### src/rtl/uart_tx_frame_seq_pkg.sv
// ============================================================================
// Module      : uart_tx_pkg
// Description : Shared types and helpers for the UART TX frame sequencer.
// Revision    : 1.0 - initial release
// ============================================================================
`default_nettype none

package uart_tx_pkg;

  typedef enum logic [2:0] {
    ST_IDLE   = 3'd0,
    ST_START  = 3'd1,
    ST_DATA   = 3'd2,
    ST_PARITY = 3'd3,
    ST_STOP   = 3'd4
  } state_e;

  localparam logic PAR_EVEN = 1'b0;
  localparam logic PAR_ODD  = 1'b1;

  // Counter must hold the value DATA_WIDTH itself, not just DATA_WIDTH-1.
  function automatic int cnt_width(input int dw);
    return $clog2(dw + 1);
  endfunction

endpackage

`default_nettype wire

### src/rtl/uart_tx_frame_seq_if.sv
// ============================================================================
// Module      : uart_tx_frame_seq_if
// Description : Payload/config valid-ready handshake into the TX sequencer.
// Revision    : 1.0 - initial release
// ============================================================================
`default_nettype none

interface uart_tx_frame_seq_if #(
  parameter int DATA_WIDTH = 8
);
  logic [DATA_WIDTH-1:0] P_DATA;
  logic                  DATA_VALID;
  logic                  PAR_EN;
  logic                  PAR_TYP;
  logic                  STOP2;
  logic                  READY;

  modport master (
    output P_DATA, DATA_VALID, PAR_EN, PAR_TYP, STOP2,
    input  READY
  );

  modport slave (
    input  P_DATA, DATA_VALID, PAR_EN, PAR_TYP, STOP2,
    output READY
  );
endinterface

`default_nettype wire

### src/rtl/uart_tx_frame_seq_parity_calc.sv
// ============================================================================
// Module      : uart_tx_parity_calc
// Description : Combinational even/odd parity over a DATA_WIDTH payload.
// Revision    : 1.0 - initial release
// ============================================================================
`default_nettype none

module uart_tx_parity_calc
  import uart_tx_pkg::*;
#(
  parameter int DATA_WIDTH = 8
) (
  input  logic [DATA_WIDTH-1:0] i_data,
  input  logic                  i_par_typ,
  output logic                  o_parity
);

  always_comb begin
    o_parity = (i_par_typ == PAR_ODD) ? ~^i_data : ^i_data;
  end

endmodule

`default_nettype wire

### src/rtl/uart_tx_frame_seq.sv
// ============================================================================
// Module      : uart_tx_frame_seq
// Description : UART TX frame engine: holding buffer, start/data/parity/stop
//               sequencing on an external baud tick, registered serial output.
// Revision    : 1.0 - initial release
// ============================================================================
`default_nettype none

module uart_tx_frame_seq
  import uart_tx_pkg::*;
#(
  parameter int   DATA_WIDTH = 8,
  parameter logic IDLE_LEVEL = 1'b1
) (
  input  logic                CLK,
  input  logic                RST,
  input  logic                BAUD_TICK,
  uart_tx_frame_seq_if.slave  bus,
  output logic                TX_OUT,
  output logic                BUSY,
  output logic                FRAME_DONE
);

  localparam int              CW         = cnt_width(DATA_WIDTH);
  localparam logic [2:0]      c_IDLE     = ST_IDLE;
  localparam logic [2:0]      c_START    = ST_START;
  localparam logic [2:0]      c_DATA     = ST_DATA;
  localparam logic [2:0]      c_PARITY   = ST_PARITY;
  localparam logic [2:0]      c_STOP     = ST_STOP;
  localparam logic [CW-1:0]   c_CNT_LAST = CW'(DATA_WIDTH);

  // Holding buffer
  logic                  r_buf_full;
  logic [DATA_WIDTH-1:0] r_buf_data;
  logic                  r_buf_par_en;
  logic                  r_buf_par_typ;
  logic                  r_buf_stop2;

  // Active frame
  logic [2:0]            r_state;
  logic [CW-1:0]         r_cnt;
  logic [DATA_WIDTH-1:0] r_sh_data;
  logic                  r_sh_par_en;
  logic                  r_sh_parity;
  logic                  r_sh_stop2;
  logic                  r_tx;
  logic                  r_done;

  logic                  w_accept;
  logic                  w_stop_last;
  logic                  w_load;
  logic                  w_buf_parity;

  uart_tx_parity_calc #(
    .DATA_WIDTH (DATA_WIDTH)
  ) u_parity (
    .i_data    (r_buf_data),
    .i_par_typ (r_buf_par_typ),
    .o_parity  (w_buf_parity)
  );

  always_comb begin
    w_accept    = bus.DATA_VALID & ~r_buf_full;
    w_stop_last = (r_state == c_STOP) & (r_cnt == CW'(r_sh_stop2));
    w_load      = BAUD_TICK & r_buf_full & ((r_state == c_IDLE) | w_stop_last);
  end

  assign bus.READY  = ~r_buf_full;
  assign BUSY       = (r_state != c_IDLE) | r_buf_full;
  assign TX_OUT     = r_tx;
  assign FRAME_DONE = r_done;

  always_ff @(posedge CLK) begin
    if (RST) begin
      r_buf_full    <= 1'b0;
      r_buf_data    <= '0;
      r_buf_par_en  <= 1'b0;
      r_buf_par_typ <= 1'b0;
      r_buf_stop2   <= 1'b0;
      r_state       <= c_IDLE;
      r_cnt         <= '0;
      r_sh_data     <= '0;
      r_sh_par_en   <= 1'b0;
      r_sh_parity   <= 1'b0;
      r_sh_stop2    <= 1'b0;
      r_tx          <= IDLE_LEVEL;
      r_done        <= 1'b0;
    end else begin
      r_done <= 1'b0;

      // Accept needs an empty buffer, load needs a full one: never both.
      if (w_accept) begin
        r_buf_full    <= 1'b1;
        r_buf_data    <= bus.P_DATA;
        r_buf_par_en  <= bus.PAR_EN;
        r_buf_par_typ <= bus.PAR_TYP;
        r_buf_stop2   <= bus.STOP2;
      end else if (w_load) begin
        r_buf_full  <= 1'b0;
        r_sh_data   <= r_buf_data;
        r_sh_par_en <= r_buf_par_en;
        r_sh_parity <= w_buf_parity;
        r_sh_stop2  <= r_buf_stop2;
      end

      if (BAUD_TICK) begin
        case (r_state)
          c_IDLE: begin
            if (r_buf_full) begin
              r_state <= c_START;
              r_tx    <= ~IDLE_LEVEL;
            end
          end
          c_START: begin
            r_state   <= c_DATA;
            r_tx      <= r_sh_data[0];
            r_sh_data <= r_sh_data >> 1;
            r_cnt     <= CW'(1);
          end
          c_DATA: begin
            if (r_cnt != c_CNT_LAST) begin
              r_tx      <= r_sh_data[0];
              r_sh_data <= r_sh_data >> 1;
              r_cnt     <= r_cnt + CW'(1);
            end else if (r_sh_par_en) begin
              r_state <= c_PARITY;
              r_tx    <= r_sh_parity;
            end else begin
              r_state <= c_STOP;
              r_tx    <= IDLE_LEVEL;
              r_cnt   <= '0;
            end
          end
          c_PARITY: begin
            r_state <= c_STOP;
            r_tx    <= IDLE_LEVEL;
            r_cnt   <= '0;
          end
          c_STOP: begin
            if (w_stop_last) begin
              r_done <= 1'b1;
              r_cnt  <= '0;
              if (r_buf_full) begin
                r_state <= c_START;
                r_tx    <= ~IDLE_LEVEL;
              end else begin
                r_state <= c_IDLE;
                r_tx    <= IDLE_LEVEL;
              end
            end else begin
              r_cnt <= r_cnt + CW'(1);
            end
          end
          default: begin
            r_state <= c_IDLE;
            r_tx    <= IDLE_LEVEL;
            r_cnt   <= '0;
          end
        endcase
      end
    end
  end

endmodule

`default_nettype wire
### src/flat_wrapper.sv
// flat-port wrapper written by rule: the top's interface ports become plain ports
module uart_tx_frame_seq_flat import uart_tx_pkg::*;
#(
  parameter int   DATA_WIDTH = 8,
  parameter logic IDLE_LEVEL = 1'b1
)
  (CLK, RST, BAUD_TICK, TX_OUT, BUSY, FRAME_DONE, bus_P_DATA, bus_DATA_VALID, bus_PAR_EN, bus_PAR_TYP, bus_STOP2, bus_READY);
  uart_tx_frame_seq_if #(.DATA_WIDTH(DATA_WIDTH)) bus_i ();
  input  logic CLK;
  input  logic RST;
  input  logic BAUD_TICK;
  output logic TX_OUT;
  output logic BUSY;
  output logic FRAME_DONE;
  input wire logic [$bits(bus_i.P_DATA)-1:0] bus_P_DATA;
  input wire logic [$bits(bus_i.DATA_VALID)-1:0] bus_DATA_VALID;
  input wire logic [$bits(bus_i.PAR_EN)-1:0] bus_PAR_EN;
  input wire logic [$bits(bus_i.PAR_TYP)-1:0] bus_PAR_TYP;
  input wire logic [$bits(bus_i.STOP2)-1:0] bus_STOP2;
  output wire logic [$bits(bus_i.READY)-1:0] bus_READY;
  assign bus_i.P_DATA = bus_P_DATA;
  assign bus_i.DATA_VALID = bus_DATA_VALID;
  assign bus_i.PAR_EN = bus_PAR_EN;
  assign bus_i.PAR_TYP = bus_PAR_TYP;
  assign bus_i.STOP2 = bus_STOP2;
  assign bus_READY = bus_i.READY;
  uart_tx_frame_seq #(.DATA_WIDTH(DATA_WIDTH), .IDLE_LEVEL(IDLE_LEVEL)) u_core (.CLK(CLK), .RST(RST), .BAUD_TICK(BAUD_TICK), .bus(bus_i), .TX_OUT(TX_OUT), .BUSY(BUSY), .FRAME_DONE(FRAME_DONE));
endmodule
### config.mk
export PLATFORM = ihp-sg13g2
export DESIGN_NAME = uart_tx_frame_seq_flat
export DESIGN_NICKNAME = d
export VERILOG_FILES = /design/src/rtl/uart_tx_frame_seq_pkg.sv /design/src/rtl/uart_tx_frame_seq_if.sv /design/src/rtl/uart_tx_frame_seq_parity_calc.sv /design/src/rtl/uart_tx_frame_seq.sv /design/src/flat_wrapper.sv
export SDC_FILE = /design/constraint.sdc
export NUM_CORES = 1
export LEC_CHECK = 0
export BUFFER_PORTS_ARGS = -buffer_cell sg13g2_buf_2
export CAP_MARGIN = 20
export CORE_UTILIZATION = 34
export CTS_CLUSTER_DIAMETER = 120
export DETAILED_ROUTE_END_ITERATION = 10
export PLACE_DENSITY = 0.58
export SYNTH_ARGS = -nofsm -noshare
export SYNTH_HDL_FRONTEND = slang
export SYNTH_SLANG_ARGS = --single-unit
### constraint.sdc
create_clock -name CLK -period 2.75 [get_ports CLK]
set_input_delay 0.275 -clock CLK [delete_from_list [all_inputs] [get_ports CLK]]
set_output_delay 0.275 -clock CLK [all_outputs]
set_load 0.01 [all_outputs]
# Word level (Yosys, flattened, before mapping)
# Cells that the tools add are included.
[totals] register_bits=32 input_bits=15 output_inout_bits=4 elab_cells=70
[op_classes] addsub=1 eq_ne=10 mux=25 bitwise_logic=11 reduce_logical=10
[op_table] cell="8-bit two-way mux" count=4
[op_table] cell="4-bit one-hot mux with 4 select lines" count=1
[op_table] cell="8-bit one-hot mux with 2 select lines" count=1
[op_table] cell="3-bit one-hot mux with 5 select lines" count=1
[op_table] cell="3-bit two-way mux" count=4
[op_table] cell="4-bit two-way mux" count=3
[op_table] cell="1-bit two-way mux" count=10
[op_table] cell="8-bit XNOR reduction" count=1
[op_table] cell="8-bit parity" count=1
[op_table] cell="3-bit by 2-bit == test with 1-bit output, second input constant" count=2
[op_table] cell="3-bit AND reduction" count=2
[op_table] cell="1-bit NOT" count=5
[op_table] cell="4-bit by 1-bit adder with 4-bit output, second input constant" count=1
[op_table] cell="1-bit AND" count=4
[op_table] cell="4-bit by 1-bit == test with 1-bit output" count=1
[op_table] cell="2-bit by 1-bit inequality test with 1-bit output, second input constant" count=2
[op_table] cell="4-bit inequality test, second input constant" count=1
[op_table] cell="1-bit one-hot mux with 4 select lines" count=1
[op_table] cell="4-bit AND reduction" count=1
[op_table] cell="3-bit by 1-bit == test with 1-bit output, second input constant" count=1
[op_table] cell="3-bit == test, second input constant" count=1
[op_table] cell="3-bit logical NOT" count=1
[op_table] cell="3-bit inequality test, second input constant" count=1
[op_table] cell="3-bit nonzero test" count=1
[op_table] cell="other kinds (5)" count=6

# Logic depth before layout (Yosys ltp)
# Gate-level depths: netlist of the first run.
[logic_depth] ltp_word=9 mapped_depth=8

# Cells and area by module
# Synthesis of the first run repeated with hierarchy kept, for this count alone.
[unflattened] cells_unflattened=209 hier_area_um2=3303.9
[by_module_without_submodules] module="uart_tx_frame_seq" n_inst=1 cells_each=201 area_per_inst_um2=3187.8
[by_module_without_submodules] module="uart_tx_parity_calc" n_inst=1 cells_each=8 area_per_inst_um2=116.1

# Least setup slack after synthesis of the first run
# Ideal clock, no wire load.
[synth_path] kind="input to register" startpoint="in BAUD_TICK" endpoint="reg u_core.r_sh_data[1]" setup_time_ns=0.119 arrival_ns=1.011 setup_slack_ns=1.620 path_stages=7 n_path_buf=2 path_cell_list="buf_16 > inv_2 > nor4_1 > nand2_2 > buf_8 > mux2_1 > a21o_1"
[synth_via] elab_chain_cells=7
[synth_lines] item="start: declaration" line="flat_wrapper.sv:11" source="input logic BAUD_TICK;"
[synth_lines] item="1-bit AND (2 in series)" line="uart_tx_frame_seq.sv:65" source="w_load = BAUD_TICK & r_buf_full & ((r_state == c_IDLE) | w_stop_last);"
[synth_lines] item="8-bit two-way mux" line="uart_tx_frame_seq.sv:98" source="end else if (w_load) begin"
[synth_lines] item="8-bit two-way mux" line="uart_tx_frame_seq.sv:92" source="if (w_accept) begin"
[synth_lines] item="8-bit two-way mux" line="uart_tx_frame_seq.sv:121" source="if (r_cnt != c_CNT_LAST) begin"
[synth_lines] item="8-bit one-hot mux with 2 select lines" line="uart_tx_frame_seq.sv:107" source="case (r_state)"
[synth_lines] item="8-bit two-way mux (*)" line="uart_tx_frame_seq.sv:106" source="if (BAUD_TICK) begin"
[synth_lines] item="end signal: assignment" line="uart_tx_frame_seq.sv:100" source="r_sh_data <= r_buf_data;"
[synth_lines] item="end signal: assignment" line="uart_tx_frame_seq.sv:117" source="r_sh_data <= r_sh_data >> 1;"
[synth_lines] item="end signal: assignment" line="uart_tx_frame_seq.sv:123" source="r_sh_data <= r_sh_data >> 1;"
[synth_lines] item="end: declaration" line="uart_tx_frame_seq.sv:42" source="logic [DATA_WIDTH-1:0] r_sh_data;"
# Mark *: on every way between the ends. The rest lies on a longest branch, timed or not.
# A chain may end at the register's enable or synchronous reset.

# Final worst setup path of the first run
[layout_path] startpoint="reg u_core.r_cnt[3]" endpoint="reg u_core.r_sh_data[1]"
[layout_via] elab_chain_cells=9 word_cells_on_any_way=10
[layout_lines] item="start: declaration" line="uart_tx_frame_seq.sv:41" source="logic [CW-1:0] r_cnt;"
[layout_lines] item="start signal: assignment" line="uart_tx_frame_seq.sv:124" source="r_cnt <= r_cnt + CW'(1);"
[layout_lines] item="start signal: assignment" line="uart_tx_frame_seq.sv:151" source="r_cnt <= r_cnt + CW'(1);"
[layout_lines] item="4-bit by 1-bit == test with 1-bit output" line="uart_tx_frame_seq.sv:64" source="w_stop_last = (r_state == c_STOP) & (r_cnt == CW'(r_sh_stop2));"
[layout_lines] item="1-bit AND" line="uart_tx_frame_seq.sv:64"
[layout_lines] item="1-bit OR" line="uart_tx_frame_seq.sv:65"
[layout_lines] item="1-bit AND" line="uart_tx_frame_seq.sv:65"
[layout_lines] item="8-bit two-way mux" line="uart_tx_frame_seq.sv:98"
[layout_lines] item="8-bit two-way mux" line="uart_tx_frame_seq.sv:92"
[layout_lines] item="8-bit two-way mux" line="uart_tx_frame_seq.sv:121"
[layout_lines] item="8-bit one-hot mux with 2 select lines" line="uart_tx_frame_seq.sv:107"
[layout_lines] item="8-bit two-way mux (*)" line="uart_tx_frame_seq.sv:106"
# Marks and branches as above.

==> results of run 1 <==
-- logic make-up after synthesis --
family / count (synthesis) / synth area share, %
AO/OA/AOI/OAI: 42 / 12.3
other: 1 / 0.209
multiplexers: 11 / 5.89
flip-flops: 32 / 45.0
XOR/XNOR: 8 / 3.34
AND/OR/NAND/NOR: 106 / 25.8
buffers and inverters: 28 / 7.40
-- metrics by stage --
stage	hold WS [ns]	instance area (µm²)	util [%]	setup WS, ns
floorplan	0.273	3710	-	1.62
global placement	0.286	3800	38.3	1.38
detailed placement	0.286	3800	38.3	1.37
CTS	0.209	3930	39.6	1.37
global route	0.198	3930	39.6	1.23
finish	0.218	3930	39.6	1.36
-- worst min-delay path, stage by stage --
cell and delay [ns]:
buf_2 0.06, nand2_1 0.03, a21oi_1 0.05
-- cells in the mapped netlist --
| master | n | area, µm² |
|---|---|---|
| or3_1 | 1 | 12.7 |
| xor2_1 | 2 | 29.0 |
| inv_2 | 1 | 7.26 |
| nor2_1 | 16 | 116 |
| or2_1 | 1 | 9.07 |
| nand4_1 | 6 | 65.3 |
| nor4_1 | 4 | 43.5 |
| dfrbpq_1 | 32 | 1570 |
| and2_1 | 4 | 36.3 |
| nor3_1 | 13 | 118 |
| xnor2_1 | 6 | 87.1 |
| inv_1 | 14 | 76.2 |
| a21o_1 | 11 | 140 |
| a22oi_1 | 1 | 10.8 |
| nand2b_1 | 5 | 45.4 |
| buf_1 | 8 | 58.1 |
| mux2_1 | 8 | 145 |
| tiehi | 1 | 7.26 |
| a21oi_2 | 1 | 14.5 |
| nand2_1 | 36 | 261 |
| nand2_2 | 1 | 10.9 |
| nand3_1 | 10 | 90.7 |
| mux2_2 | 3 | 59.9 |
| buf_8 | 2 | 47.2 |
| buf_4 | 1 | 14.5 |
| o21ai_1 | 9 | 81.6 |
| nand3b_1 | 2 | 25.4 |
| buf_2 | 1 | 9.07 |
| a21oi_1 | 20 | 181 |
| nor2b_1 | 7 | 63.5 |
| buf_16 | 1 | 45.4 |
-- final timing paths --
kind                                                 startpoint                                 to  slack [ns]  cells past startpoint
worst max-delay path               u_core.r_cnt[3]$_SDFFE_PP0P_     u_core.r_sh_data[1]$_SDFF_PP0_        1.36                      5
worst min-delay path                              bus_P_DATA[7]  u_core.r_buf_data[7]$_SDFFE_PP0P_        0.22                      3
worst max register to register     u_core.r_cnt[3]$_SDFFE_PP0P_     u_core.r_sh_data[1]$_SDFF_PP0_        1.36                      5
worst min register to register  u_core.r_buf_stop2$_SDFFE_PP0P_     u_core.r_sh_stop2$_SDFFE_PP0P_        0.30                      2
-- cell type report --
type	count	area [µm²]	share of cell area (%)
tie	32	232	5.91
clock buffer	9	131	3.33
inverter	15	83.5	2.13
sequential	32	1570	39.9
timing repair buffer	32	265	6.75
multi-input combinational	167	1650	42.0
-- state kept, by name (all words and copies together), names as in the netlist, 3 cells and up --
register           count
u_core.r_buf_data      8
u_core.r_cnt           4
u_core.r_sh_data       8
u_core.r_state         3
-- routing by layer --
metal / GRT usage, % / wire [µm] / vias to the layer above / share of wire, %
Metal5: 0 / 0 / - / 0
Metal4: 0 / 36 / 0 / 0.62
Metal3: 8.73 / 2890 / 4 / 50
Metal2: 10.9 / 2850 / 697 / 49
Metal1: - / - / 883 / -
-- power groups by stage --
stage	Sequential, W	Clock [W]	Combinational, W
after global placement	0.000665	0	0.0000856
after global routing	0.000660	0.000256	0.0000984
final	0.000659	0.000227	0.0000865
after detailed placement	0.000666	0	0.0000863
after CTS	0.000659	0.000237	0.0000868
after floorplan	0.000662	0	0.0000689
==> key figures, run 1 <==
Power and ir drop
  • Clock share of power: between 20% and 30%
  • Internal power: 0.000805 W
  • Total power: 0.000972 W
  • Psw: 0.000166 W
  • Logic pwr share: 8.9%
  • Sw Ratio: between 10% and 20%
  • Register share of total power: approximately 68%
  • Worst VDD drop: 1.73 mV
  • Cell leakage power: 381 nW
  • Power per cell area: 247 nW/µm²

Clocking
  • Hold Buf Count CTS: 0
  • Reg clk slew, reported paths: 0.04 ns
  • CTS Buf Count: 9
  • H-tree Lvls: 3
  • CTS tree: done
  • Resized Gates After CTS: 0
  • CTS sink cnt: 32
  • Clk Latency, worst-skew pair: 0.22 ns
  • Setup bufs post-CTS: 0
  • Clock buffer depth: 2
  • Clock Root Buffer: buf_4

Floorplan
  • Die W: 136 µm
  • Initial Util: 35.1%
  • Die Ht: 136 µm
  • FP Rows: 26
  • Die Area: 18500 µm²
  • Tap cells: 0
  • # IOs: 19
  • Core area: 9910 µm²

Routing
  • DRC viols: 0
  • Iteration-0 DRC Markers: 113
  • Vias per cell: 5.52
  • Post-DRT Antenna Nets: 0
  • First-pass DRT Iterations: 4
  • Wire per inst: 20.1 µm
  • Total number of vias: ~1600
  • Final WL: a little under 6000 µm

Worst setup path
  • Critical-path maximum fanout: 8
  • Startpoint class of the critical path: flip-flop
  • Crit Path Class: reg2reg
  • Arr. time, crit path: 1.50 ns
  • Nature of the critical path endpoint: flip-flop
  • Buffers & Inverters on Critical Path: 0
  • Cell family with most CP delay: compound AO/OA/AOI/OAI gates
  • Worst EP required: around 2.9 ns
  • Max incr delay on CP: 0.31 ns
  • CP max stage cell: o21ai_1
  • Worst path cell trace: nor2b_1 -> a21oi_2 -> o21ai_1 -> and2_1 -> a21o_1

Finish
  • Commonest cells after routing, fill and taps aside: nand2_1 (36), dfrbpq_1 (32), tiehi (32), a21oi_1 (20), buf_2 (18)
  • Diodes inserted: 0
  • Layout cell share with drive strength beyond 1: 11.5%
  • Most common cell after layout, fill and taps aside: nand2_1
  • Fill count: 657
  • Fin nets: 304
  • Area grow syn2layout: 12.8%
  • Final cell count without fillers: 287

Timing
  • TNS Setup: 0 ns
  • Clk_skew: between 0.004 and 0.005 ns
  • Worst slew pin tran: between 0.3 and 0.4 ns
  • Max Slew Vio Count: 0
  • Final Cycle Share: 50.5%
  • Endpoints failing hold: 0
  • Final setup fails: 0
  • RSZ-0062 raised after global routing: no
  • Max-fanout violation count: 0
  • Min Tclk post-route: 1.39 ns
  • Worst slew margin: 86.1%
  • Max Freq: roughly 720 MHz

GRT
  • Vias in the first global route: 1719
  • All-Layer GR Usage: 4.85%
  • Initial antenna violation count: 0
  • Grt total ovfl: 0
  • Global-route wire length before repair: 9960 µm
  • Pin count of the biggest net entering global routing: 9

Synthesis
  • Synthesized instance count: 228
  • Library cells used by synthesis: 31
  • Sequential area share after synthesis: between 40 and 50%
  • Seq cells post-synth: 32
  • Warnings from Yosys: 1
  • Syn avg cell area: 15.3 µm²
  • Syn Std Cell Area: 3480 µm²

Place
  • DP Wirelength: ~4500 µm
  • GPL Wtd Cong: 0.494
  • Placed Instances: 278
  • PortBufs: 18

Flow run
  • Max-cap violations: 0

Run status
  • Status: completed

Worst hold path
  • Hold Crit Class: in2reg
Power figures use the tool's default switching activity.
==> run 2: changes to the inputs <==
==> constraint.sdc (replaced) <==
create_clock -name CLK -period 1.37 [get_ports CLK]
set_input_delay 0.137 -clock CLK [delete_from_list [all_inputs] [get_ports CLK]]
set_output_delay 0.137 -clock CLK [all_outputs]
set_load 0.01 [all_outputs]
==> key figures, run 2 (synthesized netlist as in run 1, its figures left out) <==
Worst setup path
  • FF-to-FF path depth: 6 (+1)
  • CP max stage cell: dfrbpq_1
  • Critical-path maximum fanout: 8 (unchanged)
  • Arr. time, crit path: 1.30 ns (-0.20 ns)
  • Cell family with most CP delay: simple AND/OR/NAND/NOR gates
  • Capturing point of the worst reg2reg path: u_core.r_sh_data[6]$_SDFF_PP0_
  • Reg2Reg Setup Slack: 0.17 ns (-1.19 ns)
  • Worst path cell trace: or3_1 -> o21ai_1 -> nand2_2 -> buf_4 -> mux2_2 -> a21o_1
  • Max incr delay on CP: 0.22 ns (-0.09 ns)
  • Reg2reg start: u_core.r_cnt[1]$_SDFFE_PP0P_
  • Nature of the critical path endpoint: flip-flop
  • Startpoint class of the critical path: flip-flop
  • Crit Path Class: reg2reg
  • Buffers & Inverters on Critical Path: 1 (+1)
  • Worst EP required: 1.48 ns (-1.38 ns)

Clocking
  • Hold Buf Count CTS: 0 (unchanged)
  • CTS Buf Count: 9 (unchanged)
  • CTS tree: done
  • Clk Latency, worst-skew pair: 0.22 ns (about the same)
  • H-tree Lvls: 3 (unchanged)
  • CTS sink cnt: 32 (unchanged)
  • Reg clk slew, reported paths: 0.04 ns (about the same)
  • Clock Root Buffer: buf_4
  • Clock buffer depth: 2 (unchanged)

Routing
  • Iteration-0 DRC Markers: 57 (-50%)
  • Post-DRT Antenna Nets: 0 (unchanged)
  • Final WL: 5840 µm (+1.2%)
  • Metal3 wire len: 2950 µm (+2.1%)
  • Metal2 wire length: 2750 µm (-3.7%)
  • Metal4 WL: 148 µm (+310%)
  • Highest metal used: Metal4
  • Vias per cell: 5.58 (+1.1%)
  • Wire per inst: 20.3 µm (+0.81%)
  • First-pass DRT Iterations: 4 (unchanged)
  • DRC viols: 0 (unchanged)
  • Total number of vias: 1607 (+1.5%)

Worst hold path
  • Worst hold endpoint: u_core.r_buf_data[7]$_SDFFE_PP0P_
  • Hold path start: bus_P_DATA[7]
  • Hold Crit Class: in2reg
  • Worst hold path depth: 3 (unchanged)

GRT
  • Grt total ovfl: 0 (unchanged)
  • Pin count of the biggest net entering global routing: 9 (unchanged)
  • Vias in the first global route: 1701 (-1.0%)
  • Global-route wire length before repair: 9820 µm (-1.4%)
  • Initial antenna violation count: 0 (unchanged)
  • All-Layer GR Usage: 4.85% (-0.0056 points)

Timing
  • Endpoints failing hold: 0 (unchanged)
  • Final setup fails: 0 (unchanged)
  • TNS Setup: 0 ns (unchanged)
  • Max-fanout violation count: 0 (unchanged)
  • Worst slew margin: 90.8% (+4.6 points)
  • Worst slew pin tran: 0.231 ns (-0.116 ns)
  • Final worst setup slack: 0.174 ns (-1.19 ns)
  • Max Freq: 836 MHz (+16%)
  • Max Slew Vio Count: 0 (unchanged)
  • RSZ-0062 raised after global routing: no
  • Min Tclk post-route: 1.20 ns (-0.192 ns)
  • Final Cycle Share: 87.3% (+37 points)
  • Clk_skew: 0.00459 ns (+0.000112 ns)

Finish
  • Most common cell after layout, fill and taps aside: nand2_1
  • Commonest cells after routing, fill and taps aside: nand2_1 (36), dfrbpq_1 (32), tiehi (32), a21oi_1 (20), buf_2 (18)
  • Final core occ: 39.9% (+0.26 points)
  • Area grow syn2layout: 13.6%
  • Layout cell share with drive strength beyond 1: 12.2% (+0.65 points)
  • Fill count: 647 (-1.5%)
  • Diodes inserted: 0 (unchanged)
  • Post-route cell area: 3950 µm² (+0.65%)
  • Biggest regs: u_core.r_buf_data: 8 flops, u_core.r_sh_data: 8 flops, u_core.r_cnt: 4 flops
  • Fin nets: 305 (+0.33%)

Floorplan
  • Core area: 9910 µm² (unchanged)
  • FP Rows: 26 (unchanged)
  • Initial Util: 35.1% (unchanged)
  • Die W: 136 µm (unchanged)
  • Die Area: 18500 µm² (unchanged)
  • Die Ht: 136 µm (unchanged)
  • # IOs: 19 (unchanged)
  • Tap cells: 0 (unchanged)

Place
  • Worst slack, placed: 0.152 ns (-1.22 ns)
  • DP Wirelength: 4430 µm (-1.6%)
  • PortBufs: 18 (unchanged)
  • Post-DP Area: 3810 µm² (+0.38%)
  • GPL Wtd Cong: 0.489 (-1.1%)

Power and ir drop
  • Cell leakage power: 383 nW (+0.42%)
  • Power per cell area: 495 nW/µm² (+100%)
  • Worst VDD drop: 5.25 mV (+200%)

Flow run
  • Max-cap violations: 0 (unchanged)

Run status
  • Status: completed
==> run 2: stage by stage <==
| step | instances | hold WS [ns] | power, W |
|---|---|---|---|
| 4_1_cts | 288 | 0.0754 | 0.00198 |
| 6_report | 288 | 0.0864 | 0.00196 |
| 5_1_grt | 288 | 0.0648 | 0.00204 |
| 3_5_place_dp | 279 | 0.289 | 0.00151 |
| 2_1_floorplan | 259 | 0.243 | 0.00147 |
| 3_3_place_gp | 279 | 0.284 | 0.00151 |
==> run 2: routing by layer <==
layer   vias to the layer above  GRT usage (%)
Metal1                      882              -
Metal3                       22           8.49
Metal5                        -              0
Metal2                      703           11.0
Metal4                        0          0.204
==> run 2: worst max path at each step <==
stage                                                 to                            from  cells after the start  slack (ns)
after detailed placement  u_core.r_sh_data[6]$_SDFF_PP0_  u_core.r_buf_full$_SDFFE_PP0P_                      6        0.15
final                     u_core.r_sh_data[6]$_SDFF_PP0_    u_core.r_cnt[1]$_SDFFE_PP0P_                      6        0.17
after CTS                 u_core.r_sh_data[6]$_SDFF_PP0_  u_core.r_buf_full$_SDFFE_PP0P_                      6        0.14
after global placement    u_core.r_sh_data[6]$_SDFF_PP0_  u_core.r_buf_full$_SDFFE_PP0P_                      6        0.14
after floorplan           u_core.r_sh_data[1]$_SDFF_PP0_  u_core.r_buf_full$_SDFFE_PP0P_                      6        0.28
after global routing      u_core.r_sh_data[6]$_SDFF_PP0_    u_core.r_cnt[1]$_SDFFE_PP0P_                      6        0.06
==> run 2: cell type report <==
type / count / area [µm²] / share of cell area, %
inverters: 15 / 83.5 / 2.11
tie cells: 32 / 232 / 5.88
multi-input cells: 167 / 1660 / 42.0
clock buffers: 9 / 131 / 3.31
repair buffers: 33 / 279 / 7.07
flip-flops and latches: 32 / 1570 / 39.7
==> run 2: worst reg2reg max path, delay by kind of cell, from the launching register on <==
kind	cells	stage delay (ns)
buf+inv	1	0.13
simple gates	2	0.31
compound gates	2	0.27
mux	1	0.15
flops	1	0.22
==> run 2: report_power, final <==
| group | switching, W | total (W) | internal (W) |
|---|---|---|---|
| Combinational | 0.0000999 | 0.000175 | 0.0000755 |
| Sequential | 0.0000187 | 0.00132 | 0.00130 |
| Clock | 0.000219 | 0.000459 | 0.000240 |
| Total | 0.000337 | 0.00196 | 0.00162 |
==> run 2: what timing repair did <==
| item | 4_1_cts | 5_1_grt |
|---|---|---|
| setup buffers | 0 | 0 |
| endpoints found under the setup margin | 0 | 1 |
| gates resized for setup | 0 | 1 |
==> run 3: changes to the inputs <==
--- a/config.mk
+++ b/config.mk
@@ -10,6 +10,7 @@
 export CORE_UTILIZATION = 34
 export CTS_CLUSTER_DIAMETER = 120
 export DETAILED_ROUTE_END_ITERATION = 10
+export MAX_ROUTING_LAYER = Metal4
 export PLACE_DENSITY = 0.58
 export SYNTH_ARGS = -nofsm -noshare
 export SYNTH_HDL_FRONTEND = slang
==> key figures, run 3 (synthesized netlist as in run 1, its figures left out) <==
GRT
  • Pin count of the biggest net entering global routing: 9 (unchanged)
  • Vias in the first global route: 1715 (+0.82%)
  • All-Layer GR Usage: 6.70% (+1.9 points)
  • Initial antenna violation count: 0 (unchanged)
  • Grt total ovfl: 0 (unchanged)
  • Global-route wire length before repair: 9850 µm (+0.30%)

Flow run
  • Max-cap violations: 0 (unchanged)

Worst setup path
  • Reg2reg start: u_core.r_cnt[1]$_SDFFE_PP0P_
  • Reg2Reg Setup Slack: 0.18 ns (about the same)
  • Crit Path Class: reg2reg
  • FF-to-FF path depth: 6 (unchanged)
  • Nature of the critical path endpoint: flip-flop
  • Startpoint class of the critical path: flip-flop
  • Buffers & Inverters on Critical Path: 1 (unchanged)
  • Critical-path maximum fanout: 8 (unchanged)
  • Max incr delay on CP: 0.22 ns (about the same)
  • CP max stage cell: dfrbpq_1
  • Worst path cell trace: or3_1 -> o21ai_1 -> nand2_2 -> buf_4 -> mux2_2 -> a21o_1
  • Capturing point of the worst reg2reg path: u_core.r_sh_data[6]$_SDFF_PP0_
  • Cell family with most CP delay: simple AND/OR/NAND/NOR gates
  • Worst EP required: 1.48 ns (about the same)
  • Arr. time, crit path: 1.30 ns (about the same)

Routing
  • Iteration-0 DRC Markers: 91 (+60%)
  • Final WL: 5820 µm (-0.48%)
  • Vias per cell: 5.54 (-0.68%)
  • Total number of vias: 1596 (-0.68%)
  • Post-DRT Antenna Nets: 0 (unchanged)
  • First-pass DRT Iterations: 4 (unchanged)
  • Wire per inst: 20.2 µm (-0.48%)
  • DRC viols: 0 (unchanged)

Clocking
  • CTS Buf Count: 9 (unchanged)
  • CTS sink cnt: 32 (unchanged)
  • CTS tree: done
  • Clock Root Buffer: buf_4
  • Clock buffer depth: 2 (unchanged)
  • Setup bufs post-CTS: 0 (unchanged)
  • Resized Gates After CTS: 0 (unchanged)
  • Clk Latency, worst-skew pair: 0.22 ns (about the same)
  • Hold Buf Count CTS: 0 (unchanged)
  • H-tree Lvls: 3 (unchanged)
  • Reg clk slew, reported paths: 0.04 ns (about the same)

Place
  • GPL Wtd Cong: 0.604 (+24%)
  • DP Wirelength: 4430 µm (unchanged)
  • PortBufs: 18 (unchanged)

Power and ir drop
  • Cell leakage power: 383 nW (unchanged)
  • Logic pwr share: 8.9% (about the same)
  • Power per cell area: 496 nW/µm² (about the same)
  • Sw Ratio: 17.3% (+0.082 points)
  • Register share of total power: 67.5% (about the same)
  • Worst VDD drop: 5.25 mV (about the same)
  • Clock share of power: 23.6% (about the same)
  • Total power: 0.00196 W (about the same)
  • Internal power: 0.00162 W (about the same)
  • Psw: 0.000339 W (+0.57%)

Floorplan
  • Tap cells: 0 (unchanged)
  • FP Rows: 26 (unchanged)
  • Die Area: 18500 µm² (unchanged)
  • Die Ht: 136 µm (unchanged)
  • # IOs: 19 (unchanged)
  • Core area: 9910 µm² (unchanged)
  • Die W: 136 µm (unchanged)
  • Initial Util: 35.1% (unchanged)

Finish
  • Area grow syn2layout: 13.6% (unchanged)
  • Commonest cells after routing, fill and taps aside: nand2_1 (36), dfrbpq_1 (32), tiehi (32), a21oi_1 (20), buf_2 (18)
  • Diodes inserted: 0 (unchanged)
  • Fin nets: 305 (unchanged)
  • Fill count: 647 (unchanged)
  • Biggest regs: u_core.r_buf_data: 8 flops, u_core.r_sh_data: 8 flops, u_core.r_cnt: 4 flops
  • Most common cell after layout, fill and taps aside: nand2_1
  • Layout cell share with drive strength beyond 1: 12.2% (unchanged)

Timing
  • Min Tclk post-route: 1.19 ns (-0.00250 ns)
  • Clk_skew: 0.00521 ns (+0.000620 ns)
  • Max-fanout violation count: 0 (unchanged)
  • Worst slew pin tran: 0.238 ns (+0.00658 ns)
  • WHS: 0.0867 ns (+0.000275 ns)
  • TNS Setup: 0 ns (unchanged)
  • Max Slew Vio Count: 0 (unchanged)
  • Endpoints failing hold: 0 (unchanged)
  • Final Cycle Share: 87.2% (-0.18 points)
  • Worst slew margin: 90.5% (-0.26 points)
  • Max Freq: 838 MHz (+0.21%)
  • RSZ-0062 raised after global routing: no
  • Final setup fails: 0 (unchanged)

Worst hold path
  • Worst hold endpoint: u_core.r_buf_data[7]$_SDFFE_PP0P_
  • Hold Crit Class: in2reg
  • Hold path start: bus_P_DATA[7]
  • Worst hold path depth: 3 (unchanged)

Run status
  • Status: completed
[run 3: cell counts in the layout (fill, tap and decap cells not counted)]
No cell type changed its count.
[run 3: worst max path at each step]
stage	startpoint	endpoint	slack, ns	depth (start not counted)
2_1_floorplan	u_core.r_buf_full$_SDFFE_PP0P_	u_core.r_sh_data[1]$_SDFF_PP0_	0.28	6
3_3_place_gp	u_core.r_buf_full$_SDFFE_PP0P_	u_core.r_sh_data[6]$_SDFF_PP0_	0.14	6
3_5_place_dp	u_core.r_buf_full$_SDFFE_PP0P_	u_core.r_sh_data[6]$_SDFF_PP0_	0.15	6
4_1_cts	u_core.r_buf_full$_SDFFE_PP0P_	u_core.r_sh_data[6]$_SDFF_PP0_	0.14	6
5_1_grt	u_core.r_cnt[1]$_SDFFE_PP0P_	u_core.r_sh_data[6]$_SDFF_PP0_	0.07	6
6_report	u_core.r_cnt[1]$_SDFFE_PP0P_	u_core.r_sh_data[6]$_SDFF_PP0_	0.18	6
[run 3: metal layers]
layer / wire (µm) / track usage (%) / share of wire, %
Metal2: 2710 / 10.8 / 47
Metal5: 0 / - / 0
Metal3: 2910 / 8.55 / 50
Metal4: 198 / 0.204 / 3.4
[run 3: layout make-up]
cell class	instances	area, µm²	area share [%]
clock buffer	9	131	3.31
timing repair buffer	33	279	7.07
tie	32	232	5.88
multi-input combinational	167	1660	42.0
sequential	32	1570	39.7
inverter	15	83.5	2.11
[run 3: worst min-delay path: cells and delay by family]
family	cells	cell delay [ns]
AND/OR/NAND/NOR	1	0.03
buffers and inverters	1	0.06
AO/OA/AOI/OAI	1	0.05
[run 3: power by group through the flow]
stage               Sequential, W  Clock [W]  Combinational (W)
floorplan                 0.00133          0           0.000138
finish                    0.00132   0.000461           0.000175
CTS                       0.00132   0.000481           0.000176
global route              0.00132   0.000518           0.000198
detailed placement        0.00134          0           0.000175
global placement          0.00134          0           0.000175
[run 3: through the flow]
step | instance area, µm² | instances | worst slack [ns] | utilization, %
floorplan | 3710 | 259 | 0.282 | -
global route | 3950 | 288 | 0.0655 | 39.9
detailed placement | 3810 | 279 | 0.152 | 38.5
CTS | 3940 | 288 | 0.140 | 39.8
global placement | 3810 | 279 | 0.138 | 38.5
finish | 3950 | 288 | 0.176 | 39.9
